===== src/rtl/cdce_serial_pkg.sv =====
// Shared CDCE serial definitions: word/count/address widths and FSM states.
// Intended for reuse by both the serial transmitter and receiver.
package cdce_serial_pkg;

  localparam int CDCE_WORD_WIDTH = 20;
  localparam int CDCE_CNT_WIDTH  = 5;
  localparam int CDCE_ADDR_WIDTH = 4;

  typedef enum logic [1:0] {
    ST_IDLE,
    ST_SHIFT,
    ST_CHECK
  } cdce_state_e;

endpackage


===== src/rtl/cdce_shadow_regs.sv =====
// Per-address shadow copy of received CDCE words, indexed by word[3:0].
// Combinational read; a same-cycle write is not visible until the next cycle.
module cdce_shadow_regs
  import cdce_serial_pkg::*;
#(
  parameter int WORD_WIDTH = CDCE_WORD_WIDTH
) (
  input  logic                       clk,
  input  logic                       reset_n,
  input  logic                       we,
  input  logic [WORD_WIDTH-1:0]      wdata,
  input  logic [CDCE_ADDR_WIDTH-1:0] rd_addr,
  output logic [WORD_WIDTH-1:0]      rd_data
);

  localparam int DEPTH = 2 ** CDCE_ADDR_WIDTH;

  logic [WORD_WIDTH-1:0] mem [DEPTH];

  always_ff @(posedge clk or negedge reset_n) begin
    if (!reset_n) begin
      for (int i = 0; i < DEPTH; i++) begin
        mem[i] <= '0;
      end
    end else if (we) begin
      mem[wdata[CDCE_ADDR_WIDTH-1:0]] <= wdata;
    end
  end

  assign rd_data = mem[rd_addr];

endmodule


===== src/rtl/cdce_serial_in.sv =====
// CDCE serial receiver: deserializes cs_n/mosi frames, flags bad lengths.
// Define CDCE_SERIAL_IN_SHADOW_EN to add the per-address shadow array.
module cdce_serial_in
  import cdce_serial_pkg::*;
#(
  parameter int WORD_WIDTH = CDCE_WORD_WIDTH,
  parameter int CNT_WIDTH  = CDCE_CNT_WIDTH
) (
  input  logic                  clk,
  input  logic                  reset_n,
  input  logic                  enable,
  input  logic                  cs_n,
  input  logic                  mosi,
  output logic [WORD_WIDTH-1:0] parallel_output,
  output logic                  word_valid,
  output logic                  frame_error,
  output logic                  busy
`ifdef CDCE_SERIAL_IN_SHADOW_EN
  ,
  input  logic [CDCE_ADDR_WIDTH-1:0] rd_addr,
  output logic [WORD_WIDTH-1:0]      rd_data
`endif
);

  localparam logic [CNT_WIDTH-1:0] CNT_MAX  = '1;
  localparam logic [CNT_WIDTH-1:0] CNT_GOOD = CNT_WIDTH'(WORD_WIDTH);
  localparam logic [CNT_WIDTH-1:0] CNT_ONE  = CNT_WIDTH'(1);

  cdce_state_e           state, state_n;
  logic                  cs_q, mosi_q;
  logic                  armed;
  logic [CNT_WIDTH-1:0]  cnt, cnt_n;
  logic [WORD_WIDTH-1:0] shift, shift_n;
  logic                  good, bad, start;

  // armed stays low after reset until a real high cs_n has been registered,
  // so a frame already under way at reset release is never joined midway.
  always_ff @(posedge clk or negedge reset_n) begin
    if (!reset_n) begin
      cs_q   <= 1'b1;
      mosi_q <= 1'b0;
      armed  <= 1'b0;
    end else begin
      cs_q   <= cs_n;
      mosi_q <= mosi;
      armed  <= armed | cs_n;
    end
  end

  always_ff @(posedge clk or negedge reset_n) begin
    if (!reset_n) begin
      state <= ST_IDLE;
    end else begin
      state <= state_n;
    end
  end

  assign start = !cs_q && enable && armed;

  always_comb begin
    state_n = state;
    cnt_n   = cnt;
    shift_n = shift;
    good    = 1'b0;
    bad     = 1'b0;
    unique case (state)
      ST_IDLE: begin
        if (start) begin
          state_n = ST_SHIFT;
          cnt_n   = CNT_ONE;
          shift_n = {shift[WORD_WIDTH-2:0], mosi_q};
        end
      end
      ST_SHIFT: begin
        if (!cs_q) begin
          shift_n = {shift[WORD_WIDTH-2:0], mosi_q};
          cnt_n   = (cnt == CNT_MAX) ? cnt : cnt + CNT_ONE;
        end else begin
          state_n = ST_CHECK;
        end
      end
      ST_CHECK: begin
        good = (cnt == CNT_GOOD);
        bad  = !good;
        if (start) begin
          state_n = ST_SHIFT;
          cnt_n   = CNT_ONE;
          shift_n = {shift[WORD_WIDTH-2:0], mosi_q};
        end else begin
          state_n = ST_IDLE;
        end
      end
      default: state_n = ST_IDLE;
    endcase
  end

  always_ff @(posedge clk or negedge reset_n) begin
    if (!reset_n) begin
      cnt             <= '0;
      shift           <= '0;
      parallel_output <= '0;
      word_valid      <= 1'b0;
      frame_error     <= 1'b0;
    end else begin
      cnt         <= cnt_n;
      shift       <= shift_n;
      word_valid  <= good;
      frame_error <= bad;
      if (good) begin
        parallel_output <= shift;
      end
    end
  end

  assign busy = (state != ST_IDLE);

`ifdef CDCE_SERIAL_IN_SHADOW_EN
  cdce_shadow_regs #(
    .WORD_WIDTH (WORD_WIDTH)
  ) u_shadow (
    .clk     (clk),
    .reset_n (reset_n),
    .we      (word_valid),
    .wdata   (parallel_output),
    .rd_addr (rd_addr),
    .rd_data (rd_data)
  );
`endif

endmodule


===== config.mk =====
export PLATFORM = asap7
export DESIGN_NAME = cdce_serial_in
export DESIGN_NICKNAME = d
export VERILOG_FILES = /design/src/rtl/cdce_serial_pkg.sv /design/src/rtl/cdce_shadow_regs.sv /design/src/rtl/cdce_serial_in.sv
export SDC_FILE = /design/constraint.sdc
export NUM_CORES = 1
export LEC_CHECK = 0
export BUFFER_PORTS_ARGS = -buffer_cell BUFx2_ASAP7_75t_R
export CORE_AREA = 0.5 0.5 9.7 13.5
export CORNER = WC
export DETAILED_ROUTE_END_ITERATION = 16
export DIE_AREA = 0 0 10.2 14
export GPL_TIMING_DRIVEN = 0
export HOLD_SLACK_MARGIN = 15.0
export PLACE_DENSITY_LB_ADDON = 0.15
export SLEW_MARGIN = 20
export SYNTH_ARGS = -nofsm -noshare
export SYNTH_HDL_FRONTEND = slang
export SYNTH_SLANG_ARGS = --single-unit

===== constraint.sdc =====
# times in ps, capacitances in fF
create_clock -name clk -period 325 [get_ports clk]
set_clock_uncertainty 20 [all_clocks]
set_input_delay 32.5 -clock clk [delete_from_list [all_inputs] [get_ports clk]]
set_output_delay 32.5 -clock clk [all_outputs]
set_load 2 [all_outputs]

## Word-level counts from Yosys, hierarchy flattened

Index checks and enable logic that the tools add are counted.

- Add/subtract/negate cells: 1
- Equal/unequal tests: 9
- Muxes and demuxes: 13
- Bitwise gates (word level): 1
- Reduce and logical (&&, ||, !) cells: 11

Operators with widths:

| operator | number |
|---|---|
| $mux 20 | 2 |
| $pmux 20 s2 | 1 |
| $mux 5 | 3 |
| $eq 5x5->1 const B | 2 |
| $pmux 5 s2 | 1 |
| $ne 2x2->1 const B | 4 |
| $pmux 2 s3 | 1 |
| $add 5x1->5 const B | 1 |
| $mux 2 | 2 |
| $reduce_and 4->1 | 1 |
| $reduce_bool 2->1 | 2 |
| $mux 1 | 3 |
| $reduce_and 3->1 | 1 |
| $eq 2x1->1 const B | 1 |
| $eq 2x2->1 const B | 1 |
| $logic_and 1x1->1 | 2 |
| $logic_not 1->1 | 2 |
| $logic_not 2->1 | 1 |
| $ne 2x1->1 const B | 1 |
| $reduce_and 2->1 | 1 |
| $reduce_or 2->1 | 1 |
| $or 1x1->1 | 1 |

- Bits in registers: 52
- Input bits: 5
- Output and inout port bits: 23
- Logic and storage cells: 44

## Depth between registers and ports, before layout

Gate-level depths: netlist (run 1).

- Depth in word-level cells: 5
- Gate-level depth with buffers: 5
- Mapped depth without buffers: 4

## Worst setup path before layout (run 1)

OpenSTA, ideal clock, no wires.

- Kind: flip-flop to flip-flop
- Start: register cnt[0]
- End: register cnt[1]
- Library setup time: 35.4 ps
- Arrival: 288.8 ps
- Required time: 269.6 ps
- Path slack: -19.2 ps
- Stages on the path, launching flop included: 5
- Path buffers: 0
- Clock period less this slack: 344.2 ps
- Cells stage by stage: DFFASRHQNx1 > OR5x1 > AND4x2 > NOR2x1 > AO221x2

- Cells in the longest elaborated chain, start to end: 4
- Elaborated cells on any way between the ends: 7
- Those cells by class: add/sub (1); eq/ne (2); mux (3); reduce/logical (1)

Ends and longest elaborated chain:

| item | line | source |
|---|---|---|
| start, declared | cdce_serial_in.sv:32 | `logic [CNT_WIDTH-1:0] cnt, cnt_n;` |
| start signal, assigned | cdce_serial_in.sv:105 | `cnt <= cnt_n;` |
| $add 5x1->5 | cdce_serial_in.sv:77 | `cnt_n = (cnt == CNT_MAX) ? cnt : cnt + CNT_ONE;` |
| $mux 5 | cdce_serial_in.sv:77 |  |
| $mux 5 | cdce_serial_in.sv:75 | `if (!cs_q) begin` |
| $pmux 5 s2 | cdce_serial_in.sv:66 | `unique case (state)` |

Parallel ways exist; a longest one is shown, timed or not. The select of a mux whose other input is x is not followed.
A chain may end at the register's enable or synchronous reset.

## Worst setup path after layout (run 1)

- Start: register state[0]
- End: register shift[16]

- Cells in the longest elaborated chain, start to end: 4
- Elaborated cells on any way between the ends: 9
- Those cells by class: eq/ne (4); mux (1); reduce/logical (4)

Ends and longest elaborated chain:

| item | line | source |
|---|---|---|
| start, declared | cdce_serial_in.sv:29 | `cdce_state_e state, state_n;` |
| start signal, assigned | cdce_serial_in.sv:54 | `state <= state_n;` |
| $eq 2x2->1 / $logic_not 2->1 (equally long branches) | cdce_serial_in.sv:66 |  |
| $reduce_or 2->1 (no source line) | n/a |  |
| $ne 2x1->1 (no source line) / $reduce_bool 2->1 (equally long branches) | n/a |  |
| $reduce_and 3->1 (no source line) | n/a |  |
| end signal, assigned | cdce_serial_in.sv:106 | `shift <= shift_n;` |
| end, declared | cdce_serial_in.sv:33 | `logic [WORD_WIDTH-1:0] shift, shift_n;` |

Parallel ways exist; a longest one is shown, timed or not.

==> impl_metrics.yaml, run 1 <==
global_routing:
  grt.total_usage_pct: 5.69
  first_global_vias: 2155
  grt-ovfl-total: 0
  first_pass_grt_wire_length_um: 1010
  largest_net_degree_at_the_start_of_global_routing: 23
timing:
  grt_setup_unrepaired: "yes"
  setup_violations: 47
  timing.max_slew.rel_slack_pct: 59.6
  period_needed_ps: 348
  post-route-period-util_pct: 107
  finalMaxSlewViolations: 0
  achievable-frequency_mhz: 2870
  postLayoutSetupSlackWorst_ps: -23.0
  timing_worst_slew_pin_value_ps: 129
  hold_ws_ps: 25.2
  finalHoldViolations: 0
drt:
  detail_route.wl_per_cell_um: 1.44
  drtAntennaViolNets: 0
  vias: 2263
  drt_drc_violations_left: 0
  detail_route.vias_per_cell: 5.31
  drt_pass1_iterations: 2
  drt-total-wl_um: 614
  dr.first_iter.drc_count: 31
critical_path:
  worstPathCellList: "BUFx3 -> AND3x4 -> BUFx6f -> OA211x2 -> AOI21x1"
  arrival_ps: 384
  critical_path.reg2reg.startpoint: "state[0]"
  worst_setup_path_start_kind: "flip-flop"
  worstSetupPathType: "flip-flop to flip-flop"
  endpoint_kind: "flip-flop"
  worst-endpoint-required_ps: 361
  worst_r2r_path_cells: 5
  critical_path.max_fanout: 5
  rrSetupSlack_ps: -23
  reg_to_reg_critical_path_endpoint: "shift[16]"
  crit_path_largest_cell_delay_ps: 107
  crit_slowest_cell: "DFFASRHQNx1_ASAP7_75t_R"
synth:
  synthesis.area_per_instance_um2: 0.164
  synth.top_cell.area_share_pct: 57.1
  post_synthesis_register_bit_count: 52
  synthDominantAreaCellType: "DFFASRHQNx1_ASAP7_75t_R"
  seq_area_frac_synth_pct: 57.1
  synthCells: 210
  synth.top_cells.by_area: "DFFASRHQNx1_ASAP7_75t_R 57%, AOI21x1_ASAP7_75t_R 14%, OA211x2_ASAP7_75t_R 6.8%"
  netlist_area_um2: 34.5
  synth-adder-area-share_pct: 0
  synth-compound-area-share_pct: 23.1
  synth_warnings: 1
  simple_logic_cell_fraction_of_the_synthesized_area_pct: 11.7
  synth_comb_area_leader: "compound AO/OA/AOI/OAI gates"
  synthDistinctLibCells: 26
  yosys.area_share.xor_xnor_pct: 0
min_path:
  worst_hold_path.num_cells: 4
  worstHoldEndpoint: "cnt[4]"
  worst_hold_start: "enable"
  hold_class: "primary input to flip-flop"
floorplanning:
  die_area_um2: 143
  fp.dieH_um: 14
  floorplan.core_area_um2: 118
  die_width_um: 10.2
  floorplan.initialDensity_pct: 29.2
  ios: 28
  std_cell_rows: 48
final_layout:
  finalNetCount: 334
  fraction_of_layout_cells_with_a_size_suffix_above_1_pct: 37.3
  num_antenna_cells: 0
  area.growth.synth_to_final_pct: 34.8
  most-common-layout-cells: "52 x DFFASRHQNx1_ASAP7_75t_R, 52 x TIEHIx1_ASAP7_75t_R, 51 x BUFx2_ASAP7_75t_R"
  fin_util_pct: 39.3
clocking:
  clock_tree.htree_level_count: 2
  clock_tree_from_tritoncts: "done"
  cts.reportedPaths.clkPinSlew_ps: 41
  clkLatencyLatePin_ps: 84
  cts_made_buffers: 5
  maximum_clock_insertion_buffer_count: 2
  clock_sinks: 52
  cts_root_buffer: "BUFx4_ASAP7_75t_R"
pwr:
  worst_case_vdd_ir_drop_v: 0.00203
  design_power_total_uw: 305
  power.density_nw_per_um2: 6550
  power_leakage_nw: 541
placed_design:
  dp_hpwl_um: 432
  gp_routability_congestion: 0.516
  portBuffers: 27
run:
  number_of_max_cap_violations: 0
status:
  violated_checks: "negative setup slack"
  run_status: "finished, violations left"
[kinds of logic after synthesis]
logic type | after synthesis
flip-flops | 52
other | 1
buffers and inverters | 47
AO/OA/AOI/OAI | 68
AND/OR/NAND/NOR | 42
[power by group]
part / internal [mW] / switching (mW)
combinational: 0.0333 / 0.0330
sequential: 0.139 / 0.0195
clock: 0.0346 / 0.0444
total: 0.207 / 0.0969
[per-stage QoR]
step	setup WS, ps	instances	cell area (um^2)	TNS (ps)
2_1_floorplan	-18.7	261	37.1	-142
3_3_place_gp	-36.2	384	41.8	-1191
3_5_place_dp	-34.5	386	42.4	-1185
4_1_cts	-25.0	422	46.0	-851
5_1_grt	-31.4	426	46.5	-1227
6_report	-23.0	426	46.5	-860
[registers in the layout (all words and copies together) (netlist names)]
signal	cells
shift	20
frame_error	1
cs_q	1
word_valid	1
parallel_output	20
state	2
armed	1
mosi_q	1
cnt	5
[layer usage]
| metal | global-route usage, % | routed length (um) | vias up |
|---|---|---|---|
| M1 | - | - | 898 |
| M2 | 12.4 | 241 | 1290 |
| M3 | 12.0 | 334 | 57 |
| M4 | 1.38 | 23 | 18 |
| M5 | 1.94 | 15 | 0 |
| M6 | 0 | 0 | 0 |
| M7 | 0 | 0 | - |
[cells in the mapped netlist (all sizes together)]
master	number
AND3	22
AND4	4
AND5	1
OAI21	1
BUF	14
AO221	1
AND2	3
OR5	1
OR2	2
DFFASRHQN	52
OR3	2
AO22	1
OA211	20
AOI21	40
AO21	2
OAI22	2
NAND2	3
OA21	1
NOR2	4
INV	33
TIEHI	1
[worst max-delay path: cells and delay by family, from the launching register on]
kind                   cells  cell delay [ps]
flip-flops                 1              107
AO/OA/AOI/OAI              2               69
AND/OR/NAND/NOR            1               46
buffers and inverters      2               76
[repair_timing]
action / 4_1_cts / 5_1_grt
hold buffers: 13 / 0
hold endpoints to repair: 56 / 0
gates cloned: 4 / 1
setup buffers: 11 / 3
pin swaps: 10 / 12
resized for setup: 23 / 7
setup endpoints to repair: 48 / 49
[how the worst max path moves through the flow]
| stage | to | slack [ps] | from |
|---|---|---|---|
| final | shift[16] | -23 | state[0] |
| after global routing | shift[11] | -31 | state[0] |
| after CTS | shift[18] | -25 | state[0] |
| after detailed placement | cnt[1] | -34 | cnt[1] |
| after global placement | cnt[1] | -36 | cnt[0] |
| after floorplan | cnt[1] | -19 | cnt[0] |
[cell type report]
cell class / count / area [um^2]
fill: 629 / 71.7
timing repair buffer: 61 / 5.29
sequential: 52 / 19.7
multi-input combinational: 110 / 12.3
inverter: 33 / 1.55
tap: 96 / 2.80
clock buffer: 8 / 0.831
tie: 52 / 2.27
buffer: 14 / 1.75
No activity file was read; power rests on OpenSTA's default activity.
==> run 2, diff against run 1 <==
Settings changed: CORE_AREA 0.5 0.5 9.7 13.5 to 0.5 0.5 7.7 10.7, DIE_AREA 0 0 10.2 14 to 0 0 8.2 11.2, HOLD_SLACK_MARGIN 15.0 to unset, SYNTH_HIERARCHICAL set to 1, SYNTH_MINIMUM_KEEP_SIZE set to 0.
==> impl_metrics.yaml, run 2 <==
synth:
  synthDistinctLibCells: 26
  ys.flop_type: "DFFASRHQNx1_ASAP7_75t_R"
  synthesis.area_per_instance_um2: 0.164
  seq_area_frac_synth_pct: 57.1
  synth.top_cell.area_share_pct: 57.1
  async_reset_ff_share_pct: 100
  leading_cell_type_by_number_of_instances_after_synthesis: "DFFASRHQNx1_ASAP7_75t_R"
  synthCells: 210
  post_synthesis_register_bit_count: 52
  synth_warnings: 32
  synthDominantAreaCellType: "DFFASRHQNx1_ASAP7_75t_R"
  netlist_area_um2: 34.5
  synthTopCellsByCount: "52 x DFFASRHQNx1_ASAP7_75t_R, 40 x AOI21x1_ASAP7_75t_R, 31 x INVx1_ASAP7_75t_R"
  synth.top_cells.by_area: "DFFASRHQNx1_ASAP7_75t_R 57%, AOI21x1_ASAP7_75t_R 14%, OA211x2_ASAP7_75t_R 6.8%"
status:
  violated_checks: "negative setup slack"
  run_status: "finished, violations left"
final_layout:
  most-common-layout-cells: "55 x BUFx2_ASAP7_75t_R, 52 x DFFASRHQNx1_ASAP7_75t_R, 52 x TIEHIx1_ASAP7_75t_R"
  num_antenna_cells: 0
  post-route-cell-area_um2: 45.1
  biggest_registers_after_layout: "parallel_output: 20 flops, shift: 20 flops, cnt: 5 flops"
  area.growth.synth_to_final_pct: 30.7
  layout_commonest_cell: "BUFx2_ASAP7_75t_R"
  fraction_of_layout_cells_with_a_size_suffix_above_1_pct: 36.6
  finalNetCount: 329
  fin_util_pct: 63.4
critical_path:
  rrSetupSlack_ps: -32
  reg_to_reg_critical_path_endpoint: "parallel_output[8]"
  worst_r2r_path_cells: 5
  arrival_ps: 394
  worst-endpoint-required_ps: 361
  critical_path.max_fanout: 5
  worst_setup_path_start_kind: "flip-flop"
  setup.worst_path.start: "cnt[2]"
  critical_path.reg2reg.startpoint: "cnt[2]"
  endpoint_kind: "flip-flop"
  worstSetupPathType: "flip-flop to flip-flop"
clocking:
  cts_made_buffers: 5
  clock_sinks: 52
  maximum_clock_insertion_buffer_count: 2
  clkLatencyLatePin_ps: 86
  clock_tree_from_tritoncts: "done"
  clock_tree.htree_level_count: 2
  cts.reportedPaths.clkPinSlew_ps: 67
  cts_root_buffer: "BUFx2_ASAP7_75t_R"
pwr:
  power_report.internal_total_uw: 195
  design_power_total_uw: 290
  power_leakage_nw: 530
  share_of_power_burned_in_combinational_logic_pct: 21.8
  power.density_nw_per_um2: 6430
  worst_case_vdd_ir_drop_v: 0.00193
  power.clock.fraction_pct: 23.6
  switching_share_pct: 32.5
  power_frac_seq_pct: 54.6
  power_switching_uw: 94.5
timing:
  setup_violations: 48
  period_needed_ps: 357
  setup_total_negative_slack_ps: -1249
  postLayoutSetupSlackWorst_ps: -32.3
  finalMaxSlewViolations: 0
  timing_worst_slew_pin_value_ps: 111
  finalHoldViolations: 0
  post-route-period-util_pct: 110
  grt_setup_unrepaired: "yes"
  achievable-frequency_mhz: 2800
  timing.max_slew.rel_slack_pct: 65.3
placed_design:
  dpl-instance-area_um2: 41.7
  gp_routability_congestion: 0.507
  portBuffers: 27
  dpl_worst_slack_ps: -39.5
  dp_hpwl_um: 387
global_routing:
  grt-ovfl-total: 0
  grt.total_usage_pct: 8.15
  first_pass_grt_wire_length_um: 949
  largest_net_degree_at_the_start_of_global_routing: 20
  first_global_vias: 2166
floorplanning:
  die_width_um: 8.20
  floorplan.core_area_um2: 71.2
  fp.dieH_um: 11.2
  std_cell_rows: 37
  ios: 28
  floorplan.initialDensity_pct: 48.5
  die_area_um2: 91.8
drt:
  drt-total-wl_um: 542
  drtAntennaViolNets: 0
  detail_route.wl_per_cell_um: 1.36
  route.layer.m2.wl_um: 197
  drt_pass1_iterations: 3
  m4RoutedLength_um: 40
  drt_drc_violations_left: 0
  dr.first_iter.drc_count: 49
  wl_m3_um: 287
  detail_route.vias_per_cell: 5.64
  vias: 2252
min_path:
  hold_class: "primary input to async pin"
run:
  number_of_max_cap_violations: 0
==> run 2: kinds of logic (layout without fill, tap and decap cells) <==
group / count (synthesis) / count (layout) / synth area share (%)
AO/OA/AOI/OAI: 68 / 68 / 23.1
flip-flops: 52 / 52 / 57.1
other: 1 / 52 / 0.127
AND/OR/NAND/NOR: 42 / 42 / 11.7
buffers and inverters: 47 / 111 / 7.90
==> run 2: worst max-delay path by stage <==
stage                               endpoint  slack (ps)  depth (start not counted)
after global routing               shift[17]         -43                          5
after floorplan                       cnt[1]         -19                          4
after detailed placement              cnt[1]         -40                          4
final                     parallel_output[8]         -32                          5
after global placement                cnt[1]         -35                          4
after CTS                           shift[8]         -29                          5
==> run 2: timing repair <==
item | CTS | global route
gates cloned | 2 | 0
endpoints found under the setup margin | 48 | 49
resized for setup | 23 | 6
setup buffers | 10 | 1
hold buffers | 14 | 0
endpoints found under the hold margin | 39 | 0
pin swaps | 6 | 2
==> run 2: power groups by stage <==
stage                     Sequential, mW  Clock (mW)  Combinational, mW
final                              0.159      0.0686             0.0632
after global routing               0.160      0.0730             0.0671
after CTS                          0.159      0.0696             0.0621
after detailed placement           0.165           0             0.0505
after global placement             0.164           0             0.0484
after floorplan                    0.161           0             0.0413
==> run 2: layout make-up <==
| class | count | area (um^2) |
|---|---|---|
| multi-input combinational | 110 | 12.2 |
| tie | 52 | 2.27 |
| clock buffer | 8 | 0.685 |
| buffer | 14 | 1.76 |
| inverter | 33 | 1.55 |
| sequential | 52 | 19.7 |
| timing repair buffer | 56 | 4.77 |
| tap | 74 | 2.16 |
| fill | 407 | 26.1 |
==> run 2: per-stage QoR <==
step | cells | hold WS [ps]
after global routing | 399 | 7.96
final | 399 | 13.9
after CTS | 398 | 10.0
after floorplan | 261 | -30.3
after detailed placement | 364 | 19.8
after global placement | 362 | 19.3
==> run 2: layer usage <==
layer	GRT usage [%]	part of all wire, %	vias to the layer above
M7	0	0	-
M6	0	0	0
M3	17.1	53	96
M1	-	-	888
M2	17.6	36	1251
M4	2.18	7.4	17
M5	3.08	3.0	0
==> run 2: critical path, cell delays in order (launching register included) <==
cell,delay [ps]
DFFASRHQNx1_ASAP7_75t_R,118
INVx2_ASAP7_75t_R,22
AND5x2_ASAP7_75t_R,77
NAND2x2_ASAP7_75t_R,32
BUFx6f_ASAP7_75t_R,38
AOI21x1_ASAP7_75t_R,18
==> run 3, diff against run 2 <==
Settings changed: BUFFER_PORTS_ARGS -buffer_cell BUFx2_ASAP7_75t_R to unset, DONT_BUFFER_PORTS set to 1.
==> impl_metrics.yaml, run 3 (synthesized netlist as in run 2, its figures left out) <==
status:
  run_status: "finished, violations left"
  violated_checks: "negative setup slack"
placed_design:
  gp_routability_congestion: 0.511
  dp_hpwl_um: 364
  portBuffers: 0
critical_path:
  critical_path.reg2reg.startpoint: "cnt[2]"
  critical_path.max_fanout: 5
  worstSetupPathType: "flip-flop to flip-flop"
  worstPathCellList: "OR5x1 -> AND4x2 -> NOR2x1 -> AO221x2"
  arrival_ps: 397
  worstPathBufferInverterCount: 0
  worst-endpoint-required_ps: 372
  endpoint_kind: "flip-flop"
  crit_family: "simple AND/OR/NAND/NOR gates"
  crit_path_largest_cell_delay_ps: 125
  setup.worst_path.start: "cnt[2]"
  worst_setup_path_start_kind: "flip-flop"
  crit_slowest_cell: "DFFASRHQNx1_ASAP7_75t_R"
global_routing:
  first_global_vias: 2163
  grt-ovfl-total: 0
  largest_net_degree_at_the_start_of_global_routing: 53
  first_pass_grt_wire_length_um: 942
  grt.total_usage_pct: 8.01
clocking:
  clkLatencyLatePin_ps: 85
  cts_made_buffers: 5
  cts_root_buffer: "BUFx2_ASAP7_75t_R"
  maximum_clock_insertion_buffer_count: 2
  clock_sinks: 52
  cts.reportedPaths.clkPinSlew_ps: 66
  clock_tree.htree_level_count: 2
  clock_tree_from_tritoncts: "done"
timing:
  setup_violations: 47
  timing_worst_slew_pin_value_ps: 102
  achievable-frequency_mhz: 2850
  finalMaxSlewViolations: 0
  grt_setup_unrepaired: "yes"
  hold_ws_ps: 17.3
  postLayoutSetupSlackWorst_ps: -25.8
  timing.max_slew.rel_slack_pct: 68.0
  period_needed_ps: 351
  finalHoldViolations: 0
  post-route-period-util_pct: 108
drt:
  drtAntennaViolNets: 0
  vias: 2220
  dr.first_iter.drc_count: 30
  drt-total-wl_um: 543
  drt_pass1_iterations: 3
  detail_route.vias_per_cell: 5.84
  detail_route.wl_per_cell_um: 1.43
  drt_drc_violations_left: 0
final_layout:
  finalNetCount: 310
  num_antenna_cells: 0
  num-fill-cells: 414
  most-common-layout-cells: "52 x DFFASRHQNx1_ASAP7_75t_R, 52 x TIEHIx1_ASAP7_75t_R, 40 x AOI21x1_ASAP7_75t_R"
  fraction_of_layout_cells_with_a_size_suffix_above_1_pct: 32.4
  biggest_registers_after_layout: "parallel_output: 20 flops, shift: 20 flops, cnt: 5 flops"
  area.growth.synth_to_final_pct: 25.6
pwr:
  power.density_nw_per_um2: 6740
  power_leakage_nw: 467
  design_power_total_uw: 292
  worst_case_vdd_ir_drop_v: 0.00198
floorplanning:
  floorplan.core_area_um2: 71.2
  die_width_um: 8.20
  std_cell_rows: 37
  floorplan.initialDensity_pct: 48.5
  die_area_um2: 91.8
  fp.dieH_um: 11.2
  ios: 28
min_path:
  hold_class: "primary input to flip-flop"
  worst_hold_start: "enable"
run:
  number_of_max_cap_violations: 0
-- run 3: changes by cell type in the layout (fill, tap and decap cells not counted), sizes merged --
cell,previous run,this run
BUF,78,58
INV,33,34
-- run 3: stage by stage --
stage	setup TNS [ps]	setup slack [ps]	util, %	std cells	instance area (um^2)
2_1_floorplan	-142	-18.7	-	261	37.1
3_3_place_gp	-816	-35.9	55.1	335	39.2
3_5_place_dp	-917	-36.1	55.1	335	39.2
4_1_cts	-675	-23.7	60.2	375	42.9
5_1_grt	-1316	-32.9	60.9	380	43.3
6_report	-871	-25.8	60.9	380	43.3
-- run 3: worst register-to-register path: stages (launching register included) --
cell and delay (ps):
DFFASRHQNx1_ASAP7_75t_R 125, OR5x1_ASAP7_75t_R 78, AND4x2_ASAP7_75t_R 41, NOR2x1_ASAP7_75t_R 22, AO221x2_ASAP7_75t_R 47
-- run 3: layout make-up --
cell class	instances	area, um^2	share of cell area (%)
Clock inverter	1	0.0729	0.168
Tie cell	52	2.27	5.25
Timing Repair Buffer	37	3.12	7.20
Buffer	14	1.57	3.63
Tap cell	74	2.16	4.98
Multi-Input combinational cell	110	12.3	28.4
Clock buffer	7	0.642	1.48
Sequential cell	52	19.7	45.5
Inverter	33	1.50	3.46
-- run 3: report_power, final --
part | internal, mW | switching, mW | leakage [nW] | total, mW
sequential | 0.139 | 0.0191 | 122 | 0.158
clock | 0.0260 | 0.0441 | 11.0 | 0.0701
combinational | 0.0310 | 0.0324 | 334 | 0.0638
-- run 3: final timing paths --
check | endpoint | slack, ps | cells past startpoint
worst max register to register | cnt[1] | -26 | 4
worst min register to register | parallel_output[3] | 61 | 1
max in group asynchronous | cs_q | 192 | 5
min in group asynchronous | parallel_output[0] | 26 | 5
worst min-delay path | shift[6] | 17 | 5
worst max-delay path | cnt[1] | -26 | 4
-- run 3: layer usage --
metal | wire [um] | GRT usage, %
M2 | 188 | 16.7
M3 | 310 | 17.9
M4 | 31 | 2.22
M5 | 13 | 2.28
M6 | 0 | 0
M7 | 0 | 0
-- run 3: repair_timing --
action / in CTS / in global routing
endpoints found under the hold margin: 78 / 2
cloned: 2 / 2
setup buffers: 14 / 2
pin swaps: 5 / 3
endpoints found under the setup margin: 47 / 48
hold buffers: 16 / 1
